===== src/rtl/shutdown_seq_pkg.sv =====
// Shared types and defaults for the staged safe-off sequencer.
package shutdown_seq_pkg;

    localparam int SEQ_STATE_W = 3;

    typedef enum logic [SEQ_STATE_W-1:0] {
        SEQ_RUN       = 3'd0,
        SEQ_DERATE    = 3'd1,
        SEQ_GATE_OFF  = 3'd2,
        SEQ_LOAD_OFF  = 3'd3,
        SEQ_DISCHARGE = 3'd4,
        SEQ_LOCKOUT   = 3'd5,
        SEQ_RESTART   = 3'd6
    } seq_state_t;

    localparam int DEF_DISCH_CYC   = 16;
    localparam int DEF_LOCKOUT_CYC = 64;
    localparam int DEF_RESTART_CYC = 32;
    localparam int DEF_CNT_W       = 8;

    function automatic int max3(input int a, input int b, input int c);
        int m;
        m = (a > b) ? a : b;
        return (m > c) ? m : c;
    endfunction

endpackage


===== src/rtl/seq_timer.sv =====
// Shared cycle timer: clear restarts at zero, counts while enabled, saturates at limit.
module seq_timer #(
    parameter int TW = 8
) (
    input  logic          clk,
    input  logic          rst,
    input  logic          clear,
    input  logic          en,
    input  logic [TW-1:0] limit,
    output logic          expired
);

    logic [TW-1:0] count;

    assign expired = (count >= limit);

    always_ff @(posedge clk) begin
        if (rst || clear) begin
            count <= '0;
        end else if (en && !expired) begin
            count <= count + TW'(1);
        end
    end

endmodule


===== src/rtl/shutdown_sequencer.sv =====
// Staged safe-off sequencer driving the power stage from fault detector flags.
// Optional SHDN_TIMESTAMP_EN adds a free-running cycle counter and last_fault_ts.
module shutdown_sequencer
    import shutdown_seq_pkg::*;
#(
    parameter int DISCH_CYC   = DEF_DISCH_CYC,
    parameter int LOCKOUT_CYC = DEF_LOCKOUT_CYC,
    parameter int RESTART_CYC = DEF_RESTART_CYC,
    parameter int CNT_W       = DEF_CNT_W
) (
    input  logic                   clk,
    input  logic                   rst,
    input  logic                   warning,
    input  logic                   fault,
    input  logic                   shutdown,
    input  logic                   clear_req,
    input  logic                   pwr_good,
    output logic                   gate_en,
    output logic                   load_en,
    output logic                   derate,
    output logic                   bus_discharge,
    output logic [SEQ_STATE_W-1:0] seq_state,
    output logic [CNT_W-1:0]       fault_count
`ifdef SHDN_TIMESTAMP_EN
    ,
    output logic [31:0]            last_fault_ts
`endif
);

    localparam int TW = $clog2(max3(DISCH_CYC, LOCKOUT_CYC, RESTART_CYC)) + 1;

    localparam logic [SEQ_STATE_W-1:0] ST_RUN       = SEQ_RUN;
    localparam logic [SEQ_STATE_W-1:0] ST_DERATE    = SEQ_DERATE;
    localparam logic [SEQ_STATE_W-1:0] ST_GATE_OFF  = SEQ_GATE_OFF;
    localparam logic [SEQ_STATE_W-1:0] ST_LOAD_OFF  = SEQ_LOAD_OFF;
    localparam logic [SEQ_STATE_W-1:0] ST_DISCHARGE = SEQ_DISCHARGE;
    localparam logic [SEQ_STATE_W-1:0] ST_LOCKOUT   = SEQ_LOCKOUT;
    localparam logic [SEQ_STATE_W-1:0] ST_RESTART   = SEQ_RESTART;

    localparam logic [TW-1:0] DISCH_LIM   = TW'(DISCH_CYC - 1);
    localparam logic [TW-1:0] LOCKOUT_LIM = TW'(LOCKOUT_CYC - 1);
    localparam logic [TW-1:0] RESTART_LIM = TW'(RESTART_CYC - 1);

    logic [SEQ_STATE_W-1:0] state;
    logic [SEQ_STATE_W-1:0] next_state;
    logic                   trip;
    logic                   gate_entry;
    logic                   timer_clear;
    logic                   timer_en;
    logic                   timer_expired;
    logic [TW-1:0]          timer_limit;

    assign trip       = fault | shutdown;
    assign seq_state  = state;
    assign gate_entry = (next_state == ST_GATE_OFF) && (state != ST_GATE_OFF);

    always_comb begin
        next_state = state;
        case (state)
            ST_RUN:       if (trip) next_state = ST_GATE_OFF;
                          else if (warning) next_state = ST_DERATE;
            ST_DERATE:    if (trip) next_state = ST_GATE_OFF;
                          else if (!warning) next_state = ST_RUN;
            ST_GATE_OFF:  next_state = ST_LOAD_OFF;
            ST_LOAD_OFF:  next_state = ST_DISCHARGE;
            ST_DISCHARGE: if (timer_expired) next_state = ST_LOCKOUT;
            // A trip here only holds off the re-arm; the safe-off already happened.
            ST_LOCKOUT:   if (timer_expired && clear_req && !trip) next_state = ST_RESTART;
            ST_RESTART:   if (trip) next_state = ST_GATE_OFF;
                          else if (pwr_good && timer_expired) next_state = ST_RUN;
            default:      next_state = ST_GATE_OFF;
        endcase
    end

    // Soft-start needs consecutive good cycles, so a pwr_good dropout rewinds the timer.
    always_comb begin
        timer_limit = RESTART_LIM;
        timer_en    = 1'b0;
        timer_clear = (next_state != state);
        case (state)
            ST_DISCHARGE: begin timer_limit = DISCH_LIM;   timer_en = 1'b1; end
            ST_LOCKOUT:   begin timer_limit = LOCKOUT_LIM; timer_en = 1'b1; end
            ST_RESTART:   begin
                timer_en = pwr_good;
                if (!pwr_good) timer_clear = 1'b1;
            end
            default: ;
        endcase
    end

    seq_timer #(.TW(TW)) u_timer (
        .clk     (clk),
        .rst     (rst),
        .clear   (timer_clear),
        .en      (timer_en),
        .limit   (timer_limit),
        .expired (timer_expired)
    );

    always_ff @(posedge clk) begin
        if (rst) begin
            state         <= ST_RUN;
            gate_en       <= 1'b1;
            load_en       <= 1'b1;
            derate        <= 1'b0;
            bus_discharge <= 1'b0;
            fault_count   <= '0;
        end else begin
            state         <= next_state;
            gate_en       <= (next_state == ST_RUN) || (next_state == ST_DERATE);
            load_en       <= (next_state == ST_RUN) || (next_state == ST_DERATE) ||
                             (next_state == ST_GATE_OFF) || (next_state == ST_RESTART);
            derate        <= (next_state == ST_DERATE);
            bus_discharge <= (next_state == ST_DISCHARGE);
            if (gate_entry && (fault_count != {CNT_W{1'b1}})) begin
                fault_count <= fault_count + CNT_W'(1);
            end
        end
    end

`ifdef SHDN_TIMESTAMP_EN
    logic [31:0] cycle_cnt;

    always_ff @(posedge clk) begin
        if (rst) begin
            cycle_cnt     <= '0;
            last_fault_ts <= '0;
        end else begin
            cycle_cnt <= cycle_cnt + 32'd1;
            if (gate_entry) last_fault_ts <= cycle_cnt;
        end
    end
`endif

endmodule

===== config.mk =====
export PLATFORM = asap7
export DESIGN_NAME = shutdown_sequencer
export DESIGN_NICKNAME = d
export VERILOG_FILES = /design/src/rtl/shutdown_seq_pkg.sv /design/src/rtl/seq_timer.sv /design/src/rtl/shutdown_sequencer.sv
export SDC_FILE = /design/constraint.sdc
export NUM_CORES = 1
export LEC_CHECK = 0
export CORE_AREA = 2 2 8.9 9.1
export CORNER = WC
export CTS_CLUSTER_SIZE = 10
export DETAILED_ROUTE_END_ITERATION = 8
export DIE_AREA = 0 0 10.9 11.1
export DONT_BUFFER_PORTS = 1
export PLACE_DENSITY_LB_ADDON = 0.25
export SLEW_MARGIN = 15
export SYNTH_ARGS = -nofsm -noshare
export SYNTH_HDL_FRONTEND = slang
export SYNTH_HIERARCHICAL = 1
export SYNTH_MINIMUM_KEEP_SIZE = 0
export SYNTH_SLANG_ARGS = --single-unit

===== constraint.sdc =====
# times in ps, capacitances in fF
create_clock -name clk -period 1290 [get_ports clk]
set_clock_uncertainty 15 [all_clocks]
set_input_delay 64.5 -clock clk [delete_from_list [all_inputs] [get_ports clk]]
set_output_delay 64.5 -clock clk [all_outputs]
set_load 5 [all_outputs]

==> results of run 1 <==
[Yosys cell counts (3+ instances only)]
cell type and n:
AND2x2 11, AND3x1 10, AO21x1 11, AOI211x1 4, DFFHQNx1 22, INVx1 23, NAND2x1 7, NOR2x1 10
OA211x2 3, OA21x2 6, OAI21x1 4, OR2x2 7, OR3x1 8, OR4x1 4
[critical path, stage by stage (launching register included)]
cell and delay (ps):
DFFHQNx1 140, INVx1 84, OR3x1 67, OR2x2 42, OA211x2 69, NOR3x2 30
OR2x2 44, NAND2x1 21, OA211x2 52, AOI211x1 68, NOR3x1 112, NAND2x1 45
AND3x2 47
[worst max-delay path by stage]
stage,cells after the start,slack (ps),to,startpoint
after floorplan,14,526,u_timer/count[3],seq_state[1]
after global placement,12,455,fault_count[6],seq_state[0]
after detailed placement,12,442,fault_count[2],seq_state[0]
after CTS,12,433,fault_count[2],seq_state[0]
after global routing,12,397,fault_count[6],seq_state[0]
final,12,433,fault_count[2],seq_state[0]
[state kept, by name (all words and copies together) (netlist names)]
register and count:
load_en 1, u_timer/count 7, gate_en 1, fault_count 8
seq_state 3, bus_discharge 1, derate 1
[where the power goes]
group          switching [mW]  internal [mW]  leakage, nW
combinational         0.00551        0.00323          185
sequential           0.000863         0.0168         58.1
clock                 0.00440        0.00189         2.83
total                  0.0108         0.0220          246
[layer usage]
metal  vias to the layer above  global-route usage, %  wire length, um
M5                           0                   1.37               17
M6                           0                      0                0
M2                         726                   7.09              132
M3                          70                   7.64              176
M7                           -                      0                0
M1                         570                      -                -
M4                          16                   1.66               37
[metrics by stage]
step | power (mW) | setup WS, ps | hold WS (ps)
floorplan | 0.0270 | 526 | 60.5
global placement | 0.0271 | 455 | 43.9
detailed placement | 0.0272 | 442 | 43.5
CTS | 0.0332 | 433 | 2.97
global route | 0.0341 | 397 | 1.15
finish | 0.0330 | 433 | 3.46
[kinds of logic after synthesis]
logic type,count (synthesis)
AND/OR/NAND/NOR,71
AO/OA/AOI/OAI,38
buffers and inverters,28
flip-flops,22
XOR/XNOR,3
other,2
[final cells by class]
cell class | instances | area share (%)
Tap cell | 50 | 6.54
Inverter | 25 | 5.30
Multi-Input combinational cell | 112 | 56.1
Tie cell | 10 | 1.96
Timing Repair Buffer | 1 | 0.327
Clock buffer | 3 | 0.981
Sequential cell | 22 | 28.8
==> impl_metrics.json, run 1 <==
{
  "layout_commonest_cell": "INVx1",
  "p_leak_nw": 246,
  "cp-start-kind": "register",
  "dpl_cell_area_sq_um": 22.0,
  "async_flop_share_pct": 0,
  "synth_xor_xnor_area_share_pct": 2.42,
  "grt_pass1_wl_um": 597,
  "worst_slew_pin_slew_ps": 172,
  "finalHoldViolCount": 0,
  "cp_max_fo": 11,
  "drv_cap": 0,
  "drtPass1Iterations": 3,
  "layout-drive-gt1-share_pct": 28.3,
  "grt_pass1_vias": 1351,
  "drtIter0Drc": 34,
  "drc": 0,
  "yosysSeqAreaShare_pct": 31.3,
  "start_util_pct": 44.6,
  "io_pins": 22,
  "synth.distinct_cells": 40,
  "cts-resized-gates": 0,
  "numClockSinks": 22,
  "r2r_cells": 12,
  "ys_seq_elements": 22,
  "cts-htree-levels": 1,
  "die_h_um": 11.1,
  "cp-end-kind": "register",
  "cts_buffers": 3,
  "multiInputGateArea_sq_um": 12.5,
  "synth_compound_area_share_pct": 23.5,
  "post-synth-top-area-cell": "DFFHQNx1",
  "cts_hold_buf": 1,
  "vias": 1382,
  "worstHoldStart": "rst",
  "final_util_pct": 48.5,
  "synth.cell_area_sq_um": 20.5,
  "drt_wl_total_um": 363,
  "powerDensity_mw_per_mm2": 1480,
  "slew_headroom_pct": 46.2,
  "synth_area_per_cell_sq_um": 0.125,
  "reg2reg_to": "fault_count[2]",
  "syn_inst": 164,
  "placed_cells": 219,
  "wl_per_cell_um": 1.63,
  "synth_fa_ha_area_share_pct": 0,
  "synth-main-ff-cell": "DFFHQNx1",
  "tns_ps": 0,
  "ant_nets": 0,
  "period_minus_slack_ps": 857,
  "netlist.area_leader.share_pct": 31.3,
  "hold_class": "input port to register",
  "die_w_um": 10.9,
  "synth-warning-count": 33,
  "vdd_ir_drop_max_uv": 308,
  "die_area_sq_um": 121,
  "num-nets-final": 182,
  "cp.required_ps": 1325,
  "clock.fmax_mhz": 1170,
  "fin_crit_sh_pct": 66.5,
  "cts_root_buf": "BUFx2",
  "whs_path_depth": 3,
  "reg2reg_setup_slack_ps": 433,
  "coreArea_sq_um": 45.9,
  "gp_congestion": 0.562,
  "rows": 25,
  "hpwlAfterDp_um": 299,
  "io_buffers": 0,
  "rsz0062_at_grt": "no",
  "timing.rr.start": "seq_state[0]",
  "synth_comb_area_leader": "simple AND/OR/NAND/NOR gates",
  "crit_type": "register to register",
  "grt_usage_pct": 3.67,
  "cts_tree": "built",
  "report.final.setup_viol": 0,
  "grt_max_degree": 14,
  "synth-simple-area-share_pct": 35.1,
  "final_area_sq_um": 22.3,
  "overflow": 0,
  "via_per_inst": 6.20,
  "path_clk_slew_ps": 55,
  "final_cell_mix": "INVx1, DFFHQNx1, AO21x1, AND2x2",
  "slew_violations": 0,
  "status": "complete, no violations",
  "critPathArrivalTime_ps": 892,
  "n_antenna_cell": 0,
  "cts_setup_buffers": 0,
  "yosys-top-cells-area": "DFFHQNx1, INVx1, AND2x2",
  "post_layout_nonfiller_instances": 223,
  "clk-insertion-delay-late_ps": 69,
  "fill_cells": 243,
  "clockBufferDepth": 2,
  "syn2layout_area_growth_pct": 8.75,
  "area.sequential_sq_um": 6.42,
  "min_to": "u_timer/count[4]"
}
(Power assumes the default switching activity.)
==> run 2: changes to the inputs <==
- ABC_AREA: unset -> 1
- CORE_AREA: 2 2 8.9 9.1 -> 2 2 10.1 10.3
- DIE_AREA: 0 0 10.9 11.1 -> 0 0 12.1 12.3
- clock period: 1290 -> 780 ps (I/O delays scaled with it)
==> run 2 against run 1 <==
Global-route usage is essentially flat. Combinational power grew to 5.7 times the previous value. Maximum frequency grew 16%. Synthesized area grew 40%. Critical endpoint is now u_timer/count[2]. Wire length grew 19%. Register-to-register slack lost 390 ps.
==> impl_metrics.json, run 2 <==
{
  "overflow": 0,
  "hold_class": "input port to register",
  "final_cell_mix": "INVx1, OAI21x1, DFFHQNx1, AOI21x1, NOR2x1",
  "cp-start-kind": "register",
  "numClockSinks": 22,
  "clockBufferDepth": 2,
  "die_w_um": 12.1,
  "cp-end-kind": "register",
  "vias": 1672,
  "slew_violations": 0,
  "io_pins": 22,
  "largest_reg_flops": 8,
  "layout_commonest_cell": "INVx1",
  "p_leak_nw": 352,
  "critPathArrivalTime_ps": 774,
  "num-nets-final": 237,
  "rows": 30,
  "path_clk_slew_ps": 55,
  "hpwlAfterDp_um": 354,
  "cp.required_ps": 813,
  "multiInputGateArea_sq_um": 18.8,
  "n_antenna_cell": 0,
  "drc": 0,
  "async_flop_share_pct": 0,
  "grt_pass1_vias": 1570,
  "synth.distinct_cells": 38,
  "synth.cell_area_sq_um": 28.7,
  "powerDensity_mw_per_mm2": 3190,
  "ant_nets": 0,
  "period_minus_slack_ps": 740,
  "drtPass1Iterations": 2,
  "top_register": "fault_count",
  "drv_cap": 0,
  "timing.rr.start": "seq_state[2]",
  "vdd_ir_drop_max_uv": 962,
  "status": "complete, no violations",
  "wl_per_cell_um": 1.50,
  "cp-startpoint": "seq_state[2]",
  "cts-htree-levels": 1,
  "worstHoldStart": "rst",
  "cts_buffers": 3,
  "clk-insertion-delay-late_ps": 69,
  "cts_tree": "built",
  "coreArea_sq_um": 65.2,
  "synth-warning-count": 33,
  "yosysMostFrequentCell": "INVx1",
  "start_util_pct": 44.0,
  "post_layout_nonfiller_instances": 288,
  "tns_ps": 0,
  "grt_pass1_wl_um": 716,
  "finalHoldViolCount": 0,
  "grt_usage_pct": 3.63,
  "worst_slew_pin_slew_ps": 157,
  "post-synth-top-area-cell": "DFFHQNx1",
  "die_h_um": 12.3,
  "syn_inst": 216,
  "fill_cells": 333,
  "synth_common_cells": "INVx1, OAI21x1, DFFHQNx1, AOI21x1, NOR2x1",
  "die_area_sq_um": 149,
  "io_buffers": 0,
  "ys_seq_elements": 22,
  "cts_root_buf": "BUFx2",
  "grt_max_degree": 13,
  "drtIter0Drc": 49,
  "syn2layout_area_growth_pct": 6.46,
  "netlist.area_leader.share_pct": 22.4,
  "placed_cells": 282,
  "cp_max_fo": 7,
  "synth-main-ff-cell": "DFFHQNx1",
  "synth_area_per_cell_sq_um": 0.133,
  "fin_crit_sh_pct": 94.9,
  "rsz0062_at_grt": "no",
  "layout-drive-gt1-share_pct": 26.8,
  "yosys-top-cells-area": "DFFHQNx1, NAND3x1, OAI21x1",
  "clock.fmax_mhz": 1350,
  "drt_wl_total_um": 431,
  "gp_congestion": 0.525,
  "via_per_inst": 5.81,
  "yosysSeqAreaShare_pct": 22.4,
  "area.sequential_sq_um": 6.42,
  "crit_type": "register to register",
  "report.final.setup_viol": 0,
  "slew_headroom_pct": 50.9
}
[run 2: changes by cell type in the layout (fill, tap and decap cells not counted), moves of 6 or more]
cell | previous run | this run
AOI21x1 | 2 | 19
AND3x1 | 10 | 2
OR2x2 | 7 | 1
NAND3x1 | 0 | 17
BUFx2 | 4 | 11
OAI21x1 | 4 | 23
AO21x1 | 11 | 4
NAND2x1 | 7 | 15
AND2x2 | 11 | 4
NAND2x2 | 0 | 7
NOR2x1 | 10 | 19
XOR2x2 | 0 | 13
[run 2: kinds of logic (layout without fill, tap and decap cells)]
logic type / Yosys count / count (layout) / synth area share (%)
DFF: 22 / 22 / 22.4
AOI/OAI and AO/OA: 53 / 53 / 21.5
and+or+nand+nor: 81 / 81 / 35.6
other: 2 / 11 / 0.305
buffers and inverters: 43 / 46 / 11.8
xor gates and xnor gates: 15 / 15 / 8.49
[run 2: critical path, cell delays in order, from the launching register on]
cell	delay [ps]
DFFHQNx1	143
NOR3x2	73
XNOR2x1	52
NOR2x2	24
OAI21x1	20
OAI21x1	30
BUFx2	58
NAND2x1	26
AOI21x1	29
NOR2x2	30
NOR2x1	22
NAND2x1	30
AO21x1	40
OR3x1	41
OR2x2	58
AOI21x1	26
[run 2: layout make-up]
class | instances | area share, %
Multi-Input combinational cell | 149 | 61.5
Inverter | 35 | 7.50
Sequential cell | 22 | 21.0
Tap cell | 60 | 5.73
Clock buffer | 3 | 0.717
Timing Repair Buffer | 8 | 1.91
Tie cell | 11 | 1.58
[run 2: where the power goes]
group          total (mW)  switching (mW)  internal (mW)
sequential         0.0361         0.00448         0.0316
combinational      0.0508          0.0340         0.0165
clock              0.0106         0.00744        0.00313
total              0.0974          0.0459         0.0512
[run 2: path summary, 6_finish.rpt]
kind | to | slack [ps] | cells past startpoint
worst max-delay path | u_timer/count[2] | 40 | 15
worst min-delay path | fault_count[3] | 22 | 3
worst max register to register | u_timer/count[2] | 40 | 15
worst min register to register | fault_count[7] | 69 | 1
[run 2: through the flow]
| stage | cell area [sq um] | setup WS [ps] | total power [mW] | hold WS, ps | utilization (%) |
|---|---|---|---|---|---|
| after floorplan | 29.1 | 64.5 | 0.0854 | 44.9 | - |
| after global placement | 30.1 | 50.0 | 0.0875 | 18.7 | 46.2 |
| after detailed placement | 30.1 | 45.0 | 0.0874 | 18.4 | 46.2 |
| after CTS | 30.5 | 35.4 | 0.0983 | 19.5 | 46.8 |
| after global routing | 30.5 | 9.73 | 0.101 | 18.6 | 46.8 |
| final | 30.5 | 39.5 | 0.0974 | 22.1 | 46.8 |
[run 2: routing by layer]
layer	vias to the layer above	wire [um]	global-route usage, %
M2	912	183	7.98
M3	47	206	7.10
M1	695	-	-
M6	0	0	0
M5	0	16	1.18
M7	-	0	0
M4	18	25	1.32
[run 2: timing repair]
action	in CTS	in global routing
hold endpoints to repair	22	0
gates resized for setup	0	0
setup buffers	0	0
hold buffers	3	0
